===== src/rtl/iq_mod_pkg.sv =====
// Shared types and constants for the O-QPSK modulator: FSM states, default
// sizing, and the constant function that builds the half-sine pulse table.
package iq_mod_pkg;

  localparam int unsigned OSR_DEF = 8;
  localparam int unsigned DW_DEF  = 5;

  typedef enum logic [1:0] {
    IDLE  = 2'd0,
    RUN   = 2'd1,
    FLUSH = 2'd2
  } state_e;

  // sin(pi*j/32) in Q16 for j = 0..16 (first quarter wave at the finest OSR).
  function automatic int unsigned sin_q16(input int unsigned j);
    case (j)
      0:  return 0;
      1:  return 6424;
      2:  return 12785;
      3:  return 19024;
      4:  return 25080;
      5:  return 30893;
      6:  return 36410;
      7:  return 41576;
      8:  return 46341;
      9:  return 50660;
      10: return 54491;
      11: return 57797;
      12: return 60547;
      13: return 62714;
      14: return 64277;
      15: return 65220;
      16: return 65536;
      default: return 0;
    endcase
  endfunction

  // round((2^(dw-1)-1) * sin(pi*k/(2*osr))); osr must divide 16.
  function automatic int unsigned half_sine_mag(input int unsigned k,
                                                input int unsigned osr,
                                                input int unsigned dw);
    int unsigned j;
    logic [63:0] amp;
    logic [63:0] prod;
    j = k * (16 / osr);
    if (j > 16) j = 32 - j;
    amp  = (64'd1 << (dw - 1)) - 64'd1;
    prod = amp * 64'(sin_q16(j)) + 64'd32768;
    return 32'(prod >> 16);
  endfunction

endpackage


===== src/rtl/half_sine_lut.sv =====
// Combinational half-sine magnitude ROM.
//   idx   : pulse sample index 0..2*OSR-1
//   mag_c : unsigned magnitude, DW-1 bits
module half_sine_lut
  import iq_mod_pkg::*;
#(
  parameter int unsigned OSR = OSR_DEF,
  parameter int unsigned DW  = DW_DEF,
  localparam int unsigned IDX_W = $clog2(2 * OSR),
  localparam int unsigned MAG_W = DW - 1
) (
  input  logic [IDX_W-1:0] idx,
  output logic [MAG_W-1:0] mag_c
);

  logic [MAG_W-1:0] rom [2*OSR];

  for (genvar k = 0; k < 2 * OSR; k++) begin : g_rom
    assign rom[k] = MAG_W'(half_sine_mag(32'(k), OSR, DW));
  end

  assign mag_c = rom[idx];

endmodule


===== src/rtl/oqpsk_shaper.sv =====
// O-QPSK half-sine pulse shaper: serial chips in over valid/ready, even chips
// to I and odd chips to Q (Q lagging by one chip period), one signed I/Q
// sample pair per sample_en strobe.
//   clk, resetn          : clock, async active-low reset
//   sample_en            : sample-rate strobe
//   chip_in/chip_valid   : chip stream; chip_ready back-pressure
//   i_out/q_out          : signed samples, out_valid pulses after each strobe
//   busy                 : frame in progress
module oqpsk_shaper
  import iq_mod_pkg::*;
#(
  parameter int unsigned OSR = OSR_DEF,
  parameter int unsigned DW  = DW_DEF
) (
  input  logic                 clk,
  input  logic                 resetn,
  input  logic                 sample_en,
  input  logic                 chip_in,
  input  logic                 chip_valid,
  output logic                 chip_ready,
  output logic signed [DW-1:0] i_out,
  output logic signed [DW-1:0] q_out,
  output logic                 out_valid,
  output logic                 busy
);

  localparam int unsigned IDX_W = $clog2(2 * OSR);
  localparam int unsigned CNT_W = $clog2(OSR);
  localparam int unsigned MAG_W = DW - 1;
  localparam logic [IDX_W-1:0] IDX_LAST = IDX_W'(2 * OSR - 1);
  localparam logic [CNT_W-1:0] CNT_LAST = CNT_W'(OSR - 1);

  typedef struct packed {
    logic             act;
    logic             sign;
    logic [IDX_W-1:0] idx;
  } branch_t;

  state_e                 state_q, state_d;
  logic                   buf_full_q, buf_full_d;
  logic                   buf_chip_q, buf_chip_d;
  logic                   sel_q, sel_d;
  logic [CNT_W-1:0]       s_cnt_q, s_cnt_d;
  branch_t [1:0]          br_q, br_d, eff;
  logic signed [DW-1:0]   i_out_d, q_out_d;
  logic                   out_valid_d, busy_d, chip_ready_d;

  logic                   boundary, consume, load;
  logic [1:0][MAG_W-1:0]  mag;
  logic [1:0][DW-1:0]     samp;

  // Boundary decode and branch reload; eff is the branch state the current strobe renders.
  always_comb begin
    boundary = sample_en && (s_cnt_q == '0);
    consume  = boundary && buf_full_q && (state_q != FLUSH);
    load     = chip_valid && chip_ready;
    eff      = br_q;
    if (consume) begin
      eff[sel_q].act  = 1'b1;
      eff[sel_q].sign = buf_chip_q;
      eff[sel_q].idx  = '0;
    end
  end

  half_sine_lut #(.OSR(OSR), .DW(DW)) u_lut_i (.idx(eff[0].idx), .mag_c(mag[0]));
  half_sine_lut #(.OSR(OSR), .DW(DW)) u_lut_q (.idx(eff[1].idx), .mag_c(mag[1]));

  // Signed sample per branch; inactive branches render zero.
  always_comb begin
    samp = '0;
    for (int b = 0; b < 2; b++) begin
      if (eff[b].act) begin
        if (eff[b].sign) samp[b] = {1'b0, mag[b]};
        else             samp[b] = DW'(0) - {1'b0, mag[b]};
      end
    end
  end

  // Next-state and output logic.
  always_comb begin
    state_d      = state_q;
    buf_full_d   = load | (buf_full_q & ~consume);
    buf_chip_d   = buf_chip_q;
    sel_d        = sel_q;
    s_cnt_d      = s_cnt_q;
    br_d         = br_q;
    i_out_d      = i_out;
    q_out_d      = q_out;
    out_valid_d  = sample_en;

    case (state_q)
      IDLE:    if (consume) state_d = RUN;
      RUN:     if (boundary && !buf_full_q) state_d = FLUSH;
      FLUSH:   if (!br_q[0].act && !br_q[1].act) state_d = IDLE;
      default: state_d = IDLE;
    endcase

    if (load)    buf_chip_d = chip_in;
    if (consume) sel_d = ~sel_q;

    if (sample_en) begin
      for (int b = 0; b < 2; b++) begin
        br_d[b] = eff[b];
        if (eff[b].act) begin
          br_d[b].idx = eff[b].idx + IDX_W'(1);
          if (eff[b].idx == IDX_LAST) br_d[b].act = 1'b0;
        end
      end
      i_out_d = samp[0];
      q_out_d = samp[1];
      s_cnt_d = (s_cnt_q == CNT_LAST) ? '0 : s_cnt_q + CNT_W'(1);
    end

    // Idle always re-arms on I with the strobe counter at a boundary.
    if (state_d == IDLE) begin
      s_cnt_d = '0;
      sel_d   = 1'b0;
    end

    busy_d       = (state_d != IDLE);
    chip_ready_d = !buf_full_d && (state_d != FLUSH);
  end

  // State and output registers.
  always_ff @(posedge clk or negedge resetn) begin
    if (!resetn) begin
      state_q    <= IDLE;
      buf_full_q <= 1'b0;
      buf_chip_q <= 1'b0;
      sel_q      <= 1'b0;
      s_cnt_q    <= '0;
      br_q       <= '0;
      i_out      <= '0;
      q_out      <= '0;
      out_valid  <= 1'b0;
      busy       <= 1'b0;
      chip_ready <= 1'b1;
    end else begin
      state_q    <= state_d;
      buf_full_q <= buf_full_d;
      buf_chip_q <= buf_chip_d;
      sel_q      <= sel_d;
      s_cnt_q    <= s_cnt_d;
      br_q       <= br_d;
      i_out      <= i_out_d;
      q_out      <= q_out_d;
      out_valid  <= out_valid_d;
      busy       <= busy_d;
      chip_ready <= chip_ready_d;
    end
  end

endmodule

===== config.mk =====
export PLATFORM = ihp-sg13g2
export DESIGN_NAME = oqpsk_shaper
export DESIGN_NICKNAME = d
export VERILOG_FILES = /design/src/rtl/iq_mod_pkg.sv /design/src/rtl/half_sine_lut.sv /design/src/rtl/oqpsk_shaper.sv
export SDC_FILE = /design/constraint.sdc
export NUM_CORES = 1
export LEC_CHECK = 0
export BUFFER_PORTS_ARGS = -buffer_cell sg13g2_buf_4
export CAP_MARGIN = 40
export CORE_MARGIN = 24
export CORE_UTILIZATION = 50
export DETAILED_ROUTE_END_ITERATION = 8
export PLACE_DENSITY_LB_ADDON = 0.25
export SYNTH_ARGS = -nofsm -noshare
export SYNTH_HDL_FRONTEND = slang
export SYNTH_HIERARCHICAL = 1
export SYNTH_SLANG_ARGS = --single-unit

===== constraint.sdc =====
create_clock -name clk -period 1.7 [get_ports clk]
set_clock_uncertainty 0.05 [all_clocks]
set_input_delay 0 -clock clk [delete_from_list [all_inputs] [get_ports clk]]
set_output_delay 0 -clock clk [all_outputs]
set_load 0.005 [all_outputs]

==> results of run 1 <==
## through the flow
| stage | setup slack [ns] | power (mW) |
|---|---|---|
| after floorplan | 0.0115 | 2.60 |
| after global placement | 0.0308 | 3.05 |
| after detailed placement | 0.00181 | 3.08 |
| after CTS | 0.00339 | 3.51 |
| after global routing | -0.0798 | 3.94 |
| final | 0.00117 | 3.70 |
## layout make-up
type | count | area [um^2] | share of cell area
Multi-Input combinational cell | 171 | 1730 | 0.408
Inverter | 15 | 83.5 | 0.0197
Clock buffer | 9 | 131 | 0.0308
Clock inverter | 7 | 38.1 | 0.00898
Timing Repair Buffer | 64 | 637 | 0.150
Sequential cell | 33 | 1620 | 0.382
## worst min-delay path: stages
cell	delay, ns
buf_4	0.06
nor2b_2	0.09
buf_1	0.07
nand3_1	0.06
a21oi_1	0.07
## power by group through the flow
stage	logic, mW	registers [mW]	clock network (mW)
final	1.64	1.66	0.404
after global routing	1.80	1.68	0.454
after global placement	1.39	1.65	0
after CTS	1.45	1.65	0.414
after detailed placement	1.42	1.66	0
after floorplan	0.973	1.63	0
## cell usage after synthesis (all sizes together)
master  count
a21o        5
dfrbpq     33
mux2        3
o21ai      30
nand2      14
xnor2       1
nand3       6
inv        15
or3         1
a21oi      12
or2         6
nor2b       8
and4        1
buf         7
nand2b     17
a22oi       4
nor3        8
a221oi      1
nand3b      2
and3        2
nor4        2
xor2        8
nand4       4
and2       15
nor2       21
## placed cells by master (no fill, tap or decap), types with 2 or more instances in the layout
cell	n
a21o_1	5
a21oi_1	8
a21oi_2	4
a22oi_1	4
and2_1	11
and2_2	4
and3_1	2
buf_1	36
buf_2	7
buf_4	26
dfrbpq_1	30
dfrbpq_2	3
dlygate4sd3_1	4
inv_1	21
mux2_2	2
nand2_1	13
nand2b_1	16
nand3_1	6
nand3b_1	2
nand4_1	4
nor2_1	19
nor2_2	2
nor2b_1	6
nor2b_2	2
nor3_1	3
nor3_2	5
o21ai_1	30
or2_1	6
xor2_1	8
## logic make-up (layout without fill, tap and decap cells)
kind of cell / after synthesis / after routing / share of synthesized area
compound gates: 52 / 52 / 0.147
mux: 3 / 3 / 0.0169
simple gates: 107 / 107 / 0.279
xor+xnor: 9 / 9 / 0.0381
buf+inv: 22 / 95 / 0.0482
flops: 33 / 33 / 0.471
## path summary, 6_finish.rpt
kind	startpoint	end	slack (ns)	cells past startpoint
hold reg to reg	i_out[4]$_DFFE_PN0P_	i_out[4]$_DFFE_PN0P_	0.24	2
setup / recovery	buf_full_q$_DFF_PN0_	i_out[3]$_DFFE_PN0P_	0.001	13
max in group asynchronous	resetn	br_q[1]$_DFFE_PN0P_	0.99	3
hold / removal	sample_en	state_q[0]$_DFF_PN0_	0.11	5
setup reg to reg	buf_full_q$_DFF_PN0_	i_out[3]$_DFFE_PN0P_	0.001	13
min in group asynchronous	resetn	br_q[11]$_DFFE_PN0P_	0.31	2
## state kept, by name (all words and copies together) (netlist names), 2 cells and up
name	cells
state_q	2
q_out	5
br_q	12
i_out	5
s_cnt_q	3
## metal layers
metal / GRT usage / share of wire / vias to the layer above
Metal5: 0 / 0 / -
Metal4: 0 / 0.027 / 0
Metal3: 0.0692 / 0.41 / 34
Metal2: 0.129 / 0.56 / 781
Metal1: - / - / 935
## repair_timing
item                                    in CTS  in global routing
hold buffers                                 4                  0
setup buffers                                3                 10
pin swaps                                    1                 14
endpoints found under the setup margin       5                  8
resized for setup                            1                 25
endpoints found under the hold margin        7                  0
==> results.ini, run 1 <==
[route]
vias = 1750
ant_nets = 0
wl_metal3_mm = 2.48
first_iter_violations = 80
wl_metal2_mm = 3.41
drc = 0
dr.pass1.iters = 4
routed_wl_mm = 6.05
drt-vias-per-instance = 5.85
avgRoutedWirePerCell_um = 20.2
dr_wl_metal4_um = 161

[grt]
grt-ovfl-total = 0
antenna_found_initial = 0
grt_max_degree = 9
grt_usage = 0.0478
grt_pass1_wl_mm = 9.48
grt_pass1_vias = 1629

[critical_path]
path_common_cell = nor3_2
cp.arrival_ns = 1.75
critPathMaxFanout = 5
path_cells = nor2b_2 > nand4_1 > buf_2 > and2_2 > or2_1 > buf_1 > a21oi_2 > nor3_2 > nor3_2 > buf_1 > nor4_2 > nor3_2 > o21ai_1
required_ns = 1.75
crit_buf_inv = 3
cpMaxStageDelayCell = dfrbpq_2
critPathLaunchType = register
path_class = register to register
slowest_delay_ns = 0.20
endpoint_kind = register
cp_top_family = simple AND/OR/NAND/NOR gates

[floorplanning]
die_y_um = 131
fp.dieW_um = 131
start_util = 0.523
rows = 21
dieArea_mm2 = 0.0171
coreArea_mm2 = 0.00655
io_pins = 18
tap_cells = 0

[cts]
cts.sinks = 33
clock_latency_ns = 0.22
htreeDepth = 3
cts_buffers = 9
clk_pin_slew_worst_paths_ns = 0.04
root_buffer = buf_4
clk_path_buf_depth = 2
cts_tree = built

[finish]
fill_cells = 347
final_core_util = 0.648
nNetsFinal = 299
fin_area_mm2 = 0.00424
syn2layout_area_growth_pct = 23.8
fin_cells = 299
num_antenna_cells = 0
drive_above_1_share = 0.197

[yosys]
ys_ff_latch = 33
syn_inst = 226
synth_top_area_frac = 0.471
ys_warn_count = 5
synth_cell_type_count = 31
syn_area_mm2 = 0.00343
synthTopCellsByArea = dfrbpq_1, o21ai_1, nand2b_1, nor2_1, and2_1
syn_area_per_cell_um2 = 15.2
synth.largest_area_cell = dfrbpq_1
synth_nets = 231
ys_seq_area_frac = 0.471

[hold_path]
hp-class = input pin to register

[timing]
fin_crit_ns = 1.70
worst_hold_slack_ns = 0.106
totalNegativeSetupSlack_ns = 0
rsz0062_at_grt = yes
drv_fanout = 0
period_share = 0.999
setup_viol = 0
slew_violations = 0
max_freq_mhz = 589
max-slew-margin-rel = 0.907
hold_viol_final = 0
worstMarginPinSlew_ns = 0.232

[pwr]
swShare = 0.326
clock_power_share = 0.109
power.leakage_nw = 168
seqPwrFrac = 0.448
vdd_drop_max_uv = 11000
p_sw_mw = 1.21
combPwrFrac = 0.443
power_density_mw_per_mm2 = 872
internal_power_mw = 2.49

[placed_design]
numPortBuffers = 17
placed_cells = 266
dp_hpwl_mm = 4.28
placed_cell_area_mm2 = 0.00382
place.gp.congestion = 0.481

[run]
drv_cap = 0

[status]
status = finished clean

Power figures use the tool's default switching activity.
==> run 2, diff against run 1 <==
--- a/config.mk
+++ b/config.mk
@@ -10,6 +10,7 @@
 export CORE_MARGIN = 24
 export CORE_UTILIZATION = 50
 export DETAILED_ROUTE_END_ITERATION = 8
+export GPL_TIMING_DRIVEN = 0
 export PLACE_DENSITY_LB_ADDON = 0.25
 export SYNTH_ARGS = -nofsm -noshare
 export SYNTH_HDL_FRONTEND = slang
==> results.ini, run 2 (synthesized netlist as in run 1, its figures left out) <==
[floorplanning]
tap_cells = 0
dieArea_mm2 = 0.0171
start_util = 0.523
die_y_um = 131
coreArea_mm2 = 0.00655
rows = 21
io_pins = 18
fp.dieW_um = 131

[timing]
setup_viol = 5
worstMarginPinSlew_ns = 0.246
max-slew-margin-rel = 0.902
worst_hold_slack_ns = 0.0526
setup_ws_ns = -0.0856
period_share = 1.05
rsz0062_at_grt = yes
hold_viol_final = 0
max_freq_mhz = 560
fin_crit_ns = 1.79
slew_violations = 0
drv_fanout = 0

[route]
dr.pass1.iters = 4
first_iter_violations = 187
vias = 1993
ant_nets = 0
avgRoutedWirePerCell_um = 21.7
drc = 0
routed_wl_mm = 7.28
drt-vias-per-instance = 5.93

[hold_path]
min_from = sample_en
whs_path_depth = 4
min_to = q_out[0]$_DFFE_PN0P_
hp-class = input pin to register

[cts]
clock_latency_ns = 0.23
cts.sinks = 33
cts_buffers = 9
root_buffer = buf_4
cts_tree = built
clk_pin_slew_worst_paths_ns = 0.04
htreeDepth = 3
clk_path_buf_depth = 2

[finish]
fin_cells = 336
fill_cells = 323
top_register = br_q
num_antenna_cells = 0
nNetsFinal = 336
drive_above_1_share = 0.220
final_cell_mix = buf_1, o21ai_1, buf_4, dfrbpq_1, inv_1
largest_reg_flops = 12
final_core_util = 0.703
top_regs = br_q x12, i_out x5, q_out x5
final_common_cell = buf_1
syn2layout_area_growth_pct = 34.3

[placed_design]
place.gp.congestion = 0.482
dp_hpwl_mm = 4.29
placed_cells = 255
place_ws_ns = -0.529
numPortBuffers = 17

[critical_path]
critPathLaunchType = register
cp.arrival_ns = 1.85
cpMaxStageDelayCell = dfrbpq_2
endpoint_kind = register
r2r_start = buf_full_q$_DFF_PN0_
slowest_delay_ns = 0.20
r2r_end = i_out[1]$_DFFE_PN0P_
reg2reg_slack_ns = -0.09
crit_buf_inv = 3
cp.depth = 12
critPathMaxFanout = 6
r2r_cells = 12
path_class = register to register
cp_top_family = simple AND/OR/NAND/NOR gates
path_cells = nor2b_2 > nand4_1 > buf_4 > and2_2 > buf_8 > and3_1 > nor3_2 > buf_2 > nand2_2 > o21ai_1 > a221oi_1 > a21o_1
required_ns = 1.76

[grt]
busiest_layer = Metal2
grt_pass1_vias = 1794
grt_use_metal3 = 0.0743
grtUsagemetal2 = 0.165
grt-ovfl-total = 0
grt_pass1_wl_mm = 11.1
grt_usage = 0.0572
grt_max_degree = 9
metal4_usage = 0.000531
antenna_found_initial = 0

[status]
status = complete, but fails checks
violations = negative setup slack

[run]
drv_cap = 0

[pwr]
power.leakage_nw = 151
power_density_mw_per_mm2 = 876
finalPower_mw = 4.03
vdd_drop_max_uv = 8990

run 2: cell types whose count changed in the layout (fill, tap and decap cells not counted), moves of 2 or more:
cell,change
buf_4,+2
buf_8,+4
and2_1,-2
dfrbpq_1,-4
dfrbpq_2,+4
buf_1,+33
nand2_1,-3
and2_2,+2
nand2_2,+3
run 2: worst max-delay path by stage:
stage          slack, ns                    to              startpoint
5_1_grt            -0.15  i_out[1]$_DFFE_PN0P_    buf_full_q$_DFF_PN0_
2_1_floorplan       0.01  i_out[3]$_DFFE_PN0P_  s_cnt_q[0]$_DFFE_PN0P_
3_5_place_dp       -0.53  i_out[2]$_DFFE_PN0P_               sample_en
6_report           -0.09  i_out[1]$_DFFE_PN0P_    buf_full_q$_DFF_PN0_
4_1_cts            -0.04  i_out[2]$_DFFE_PN0P_    buf_full_q$_DFF_PN0_
3_3_place_gp       -0.19  i_out[3]$_DFFE_PN0P_  s_cnt_q[0]$_DFFE_PN0P_
run 2: cell type report:
class / count / area (um^2) / share of cell area
buffer: 7 / 83.5 / 0.0181
clock buffer: 9 / 131 / 0.0284
inverter: 15 / 83.5 / 0.0181
multi-input combinational: 171 / 1750 / 0.380
clock inverter: 7 / 38.1 / 0.00827
timing repair buffer: 94 / 891 / 0.193
sequential: 33 / 1630 / 0.354
run 2: power breakdown:
part | internal (mW) | switching, mW
sequential | 1.50 | 0.168
combinational | 0.983 | 0.971
clock | 0.206 | 0.206
run 2: per-stage QoR:
step	TNS [ns]	cell area [um^2]
after CTS	-0.0676	4370
after global routing	-0.904	4600
after global placement	-0.888	3690
after detailed placement	-3.52	3780
final	-0.190	4600
after floorplan	0	3440
run 2: worst register-to-register path, stage delays in order (launching register included):
cell and delay, ns:
dfrbpq_2 0.20, nor2b_2 0.12, nand4_1 0.15, buf_4 0.13, and2_2 0.11, buf_8 0.08
and3_1 0.10, nor3_2 0.17, buf_2 0.14, nand2_2 0.05, o21ai_1 0.13, a221oi_1 0.11
a21o_1 0.13
run 2: what timing repair did:
action	in CTS	in global routing
setup endpoints to repair	9	9
setup buffers	43	26
gates cloned	0	0
resized for setup	21	21
endpoints found under the hold margin	3	0
hold buffers	3	0
pin swaps	16	33
run 2: layer usage:
| layer | wire, um | part of all wire |
|---|---|---|
| Metal2 | 3910 | 0.54 |
| Metal3 | 2780 | 0.38 |
| Metal5 | 0 | 0 |
| Metal4 | 591 | 0.081 |
==> run 3, diff against run 2 <==
--- a/config.mk
+++ b/config.mk
@@ -5,13 +5,14 @@
 export SDC_FILE = /design/constraint.sdc
 export NUM_CORES = 1
 export LEC_CHECK = 0
-export BUFFER_PORTS_ARGS = -buffer_cell sg13g2_buf_4
+export BUFFER_PORTS_ARGS = -buffer_cell sg13g2_buf_2
 export CAP_MARGIN = 40
 export CORE_MARGIN = 24
 export CORE_UTILIZATION = 50
 export DETAILED_ROUTE_END_ITERATION = 8
 export GPL_TIMING_DRIVEN = 0
 export PLACE_DENSITY_LB_ADDON = 0.25
+export SKIP_LAST_GASP = 1
 export SYNTH_ARGS = -nofsm -noshare
 export SYNTH_HDL_FRONTEND = slang
 export SYNTH_HIERARCHICAL = 1
==> constraint.sdc (replaced) <==
create_clock -name clk -period 2.2 [get_ports clk]
set_clock_uncertainty 0.05 [all_clocks]
set_input_delay 0 -clock clk [delete_from_list [all_inputs] [get_ports clk]]
set_output_delay 0 -clock clk [all_outputs]
set_load 0.005 [all_outputs]
==> results.ini, run 3 (synthesized netlist as in run 1, its figures left out) <==
[cts]
htreeDepth = 3
clock_latency_ns = 0.23
cts_tree = built
clk_path_buf_depth = 2
cts_buffers = 9
cts.sinks = 33
root_buffer = buf_4
clk_pin_slew_worst_paths_ns = 0.04

[timing]
drv_fanout = 0
worstMarginPinSlew_ns = 0.315
max_freq_mhz = 491
max-slew-margin-rel = 0.874
setup_viol = 0
slew_violations = 0
rsz0062_at_grt = yes
hold_viol_final = 0
period_share = 0.925
fin_crit_ns = 2.03
totalNegativeSetupSlack_ns = 0

[route]
avgRoutedWirePerCell_um = 20.4
routed_wl_mm = 5.64
dr.pass1.iters = 4
drc = 0
drt-vias-per-instance = 5.91
first_iter_violations = 77
vias = 1631
ant_nets = 0

[grt]
grt_usage = 0.0489
antenna_found_initial = 0
grt_max_degree = 9
grt_pass1_vias = 1633
grt_pass1_wl_mm = 9.61
grt-ovfl-total = 0

[floorplanning]
dieArea_mm2 = 0.0171
coreArea_mm2 = 0.00655
die_y_um = 131
tap_cells = 0
io_pins = 18
fp.dieW_um = 131
start_util = 0.523
rows = 21

[critical_path]
cp.depth = 13
path_common_cell = nor3_2
endpoint_kind = register
path_class = register to register
r2r_end = i_out[3]$_DFFE_PN0P_
r2r_cells = 13
slowest_delay_ns = 0.22
required_ns = 2.26
cpMaxStageDelayCell = dfrbpq_1
crit_buf_inv = 3
r2r_start = state_q[1]$_DFF_PN0_
reg2reg_slack_ns = 0.17
cp.arrival_ns = 2.09
critPathMaxFanout = 8
critPathLaunchType = register
cp_top_family = simple AND/OR/NAND/NOR gates
path_cells = nand2b_1 > nand4_1 > buf_4 > buf_1 > and2_1 > inv_1 > and3_1 > nor3_2 > nor3_2 > nor2_1 > a21oi_1 > nor3_1 > o21ai_1

[run]
drv_cap = 0

[pwr]
power_density_mw_per_mm2 = 665
power.leakage_nw = 183
vdd_drop_max_uv = 4960

[placed_design]
numPortBuffers = 17
dp_hpwl_mm = 4.18
place.gp.congestion = 0.480

[finish]
largest_reg_flops = 12
num_antenna_cells = 0
top_regs = br_q x12, i_out x5, q_out x5
top_register = br_q
final_core_util = 0.600
drive_above_1_share = 0.141
final_common_cell = dfrbpq_1
final_cell_mix = dfrbpq_1, o21ai_1, inv_1, nor2_1, buf_2
nNetsFinal = 276
syn2layout_area_growth_pct = 14.7

[status]
status = finished clean

[hold_path]
hp-class = input pin to asynchronous set/reset pin

-- run 3: worst max-delay path by stage --
stage | slack, ns | end | startpoint
after floorplan | 0.37 | i_out[3]$_DFFE_PN0P_ | buf_full_q$_DFF_PN0_
after global placement | 0.15 | i_out[3]$_DFFE_PN0P_ | buf_full_q$_DFF_PN0_
after detailed placement | -0.14 | i_out[3]$_DFFE_PN0P_ | sample_en
after CTS | 0.07 | i_out[3]$_DFFE_PN0P_ | buf_full_q$_DFF_PN0_
after global routing | -0.03 | i_out[3]$_DFFE_PN0P_ | buf_full_q$_DFF_PN0_
final | 0.17 | i_out[3]$_DFFE_PN0P_ | state_q[1]$_DFF_PN0_
-- run 3: area by class of cell --
cell class | instances | area (um^2)
clock inverters | 7 | 38.1
multi-input cells | 171 | 1680
fillers | 358 | 2620
repair buffers | 34 | 305
plain buffers | 7 | 83.5
flip-flops and latches | 33 | 1620
inverters | 15 | 81.6
clock buffers | 9 | 131
-- run 3: stage by stage --
stage	setup slack (ns)	cell area, um^2	hold slack [ns]	cells	total power [mW]
floorplan	0.369	3430	-0.0178	226	2.00
global placement	0.154	3580	0.0575	243	2.22
detailed placement	-0.143	3670	0.0582	255	2.27
CTS	0.0676	3900	0.0794	274	2.60
global route	-0.0313	3930	0.0710	276	2.81
finish	0.165	3930	0.0880	276	2.61
-- run 3: worst register-to-register path, stage delays in order (launching register included) --
cell,delay [ns]
dfrbpq_1,0.22
nand2b_1,0.16
nand4_1,0.10
buf_4,0.11
buf_1,0.16
and2_1,0.19
inv_1,0.08
and3_1,0.12
nor3_2,0.21
nor3_2,0.13
nor2_1,0.08
a21oi_1,0.08
nor3_1,0.14
o21ai_1,0.09
-- run 3: repair_timing --
action,in CTS,in global routing
endpoints found under the hold margin,3,0
setup buffers,0,2
resized for setup,2,3
endpoints found under the setup margin,1,5
pin swaps,0,3
hold buffers,3,0
-- run 3: per-layer routing --
layer	vias up	wire, um	track usage
Metal3	16	2350	0.0728
Metal2	727	3230	0.129
Metal5	-	0	0
Metal4	0	59	0
Metal1	888	-	-
-- run 3: report_power, final --
group,switching [mW],total [mW],internal [mW]
clock network,0.154,0.313,0.159
logic,0.565,1.02,0.457
registers,0.127,1.28,1.15
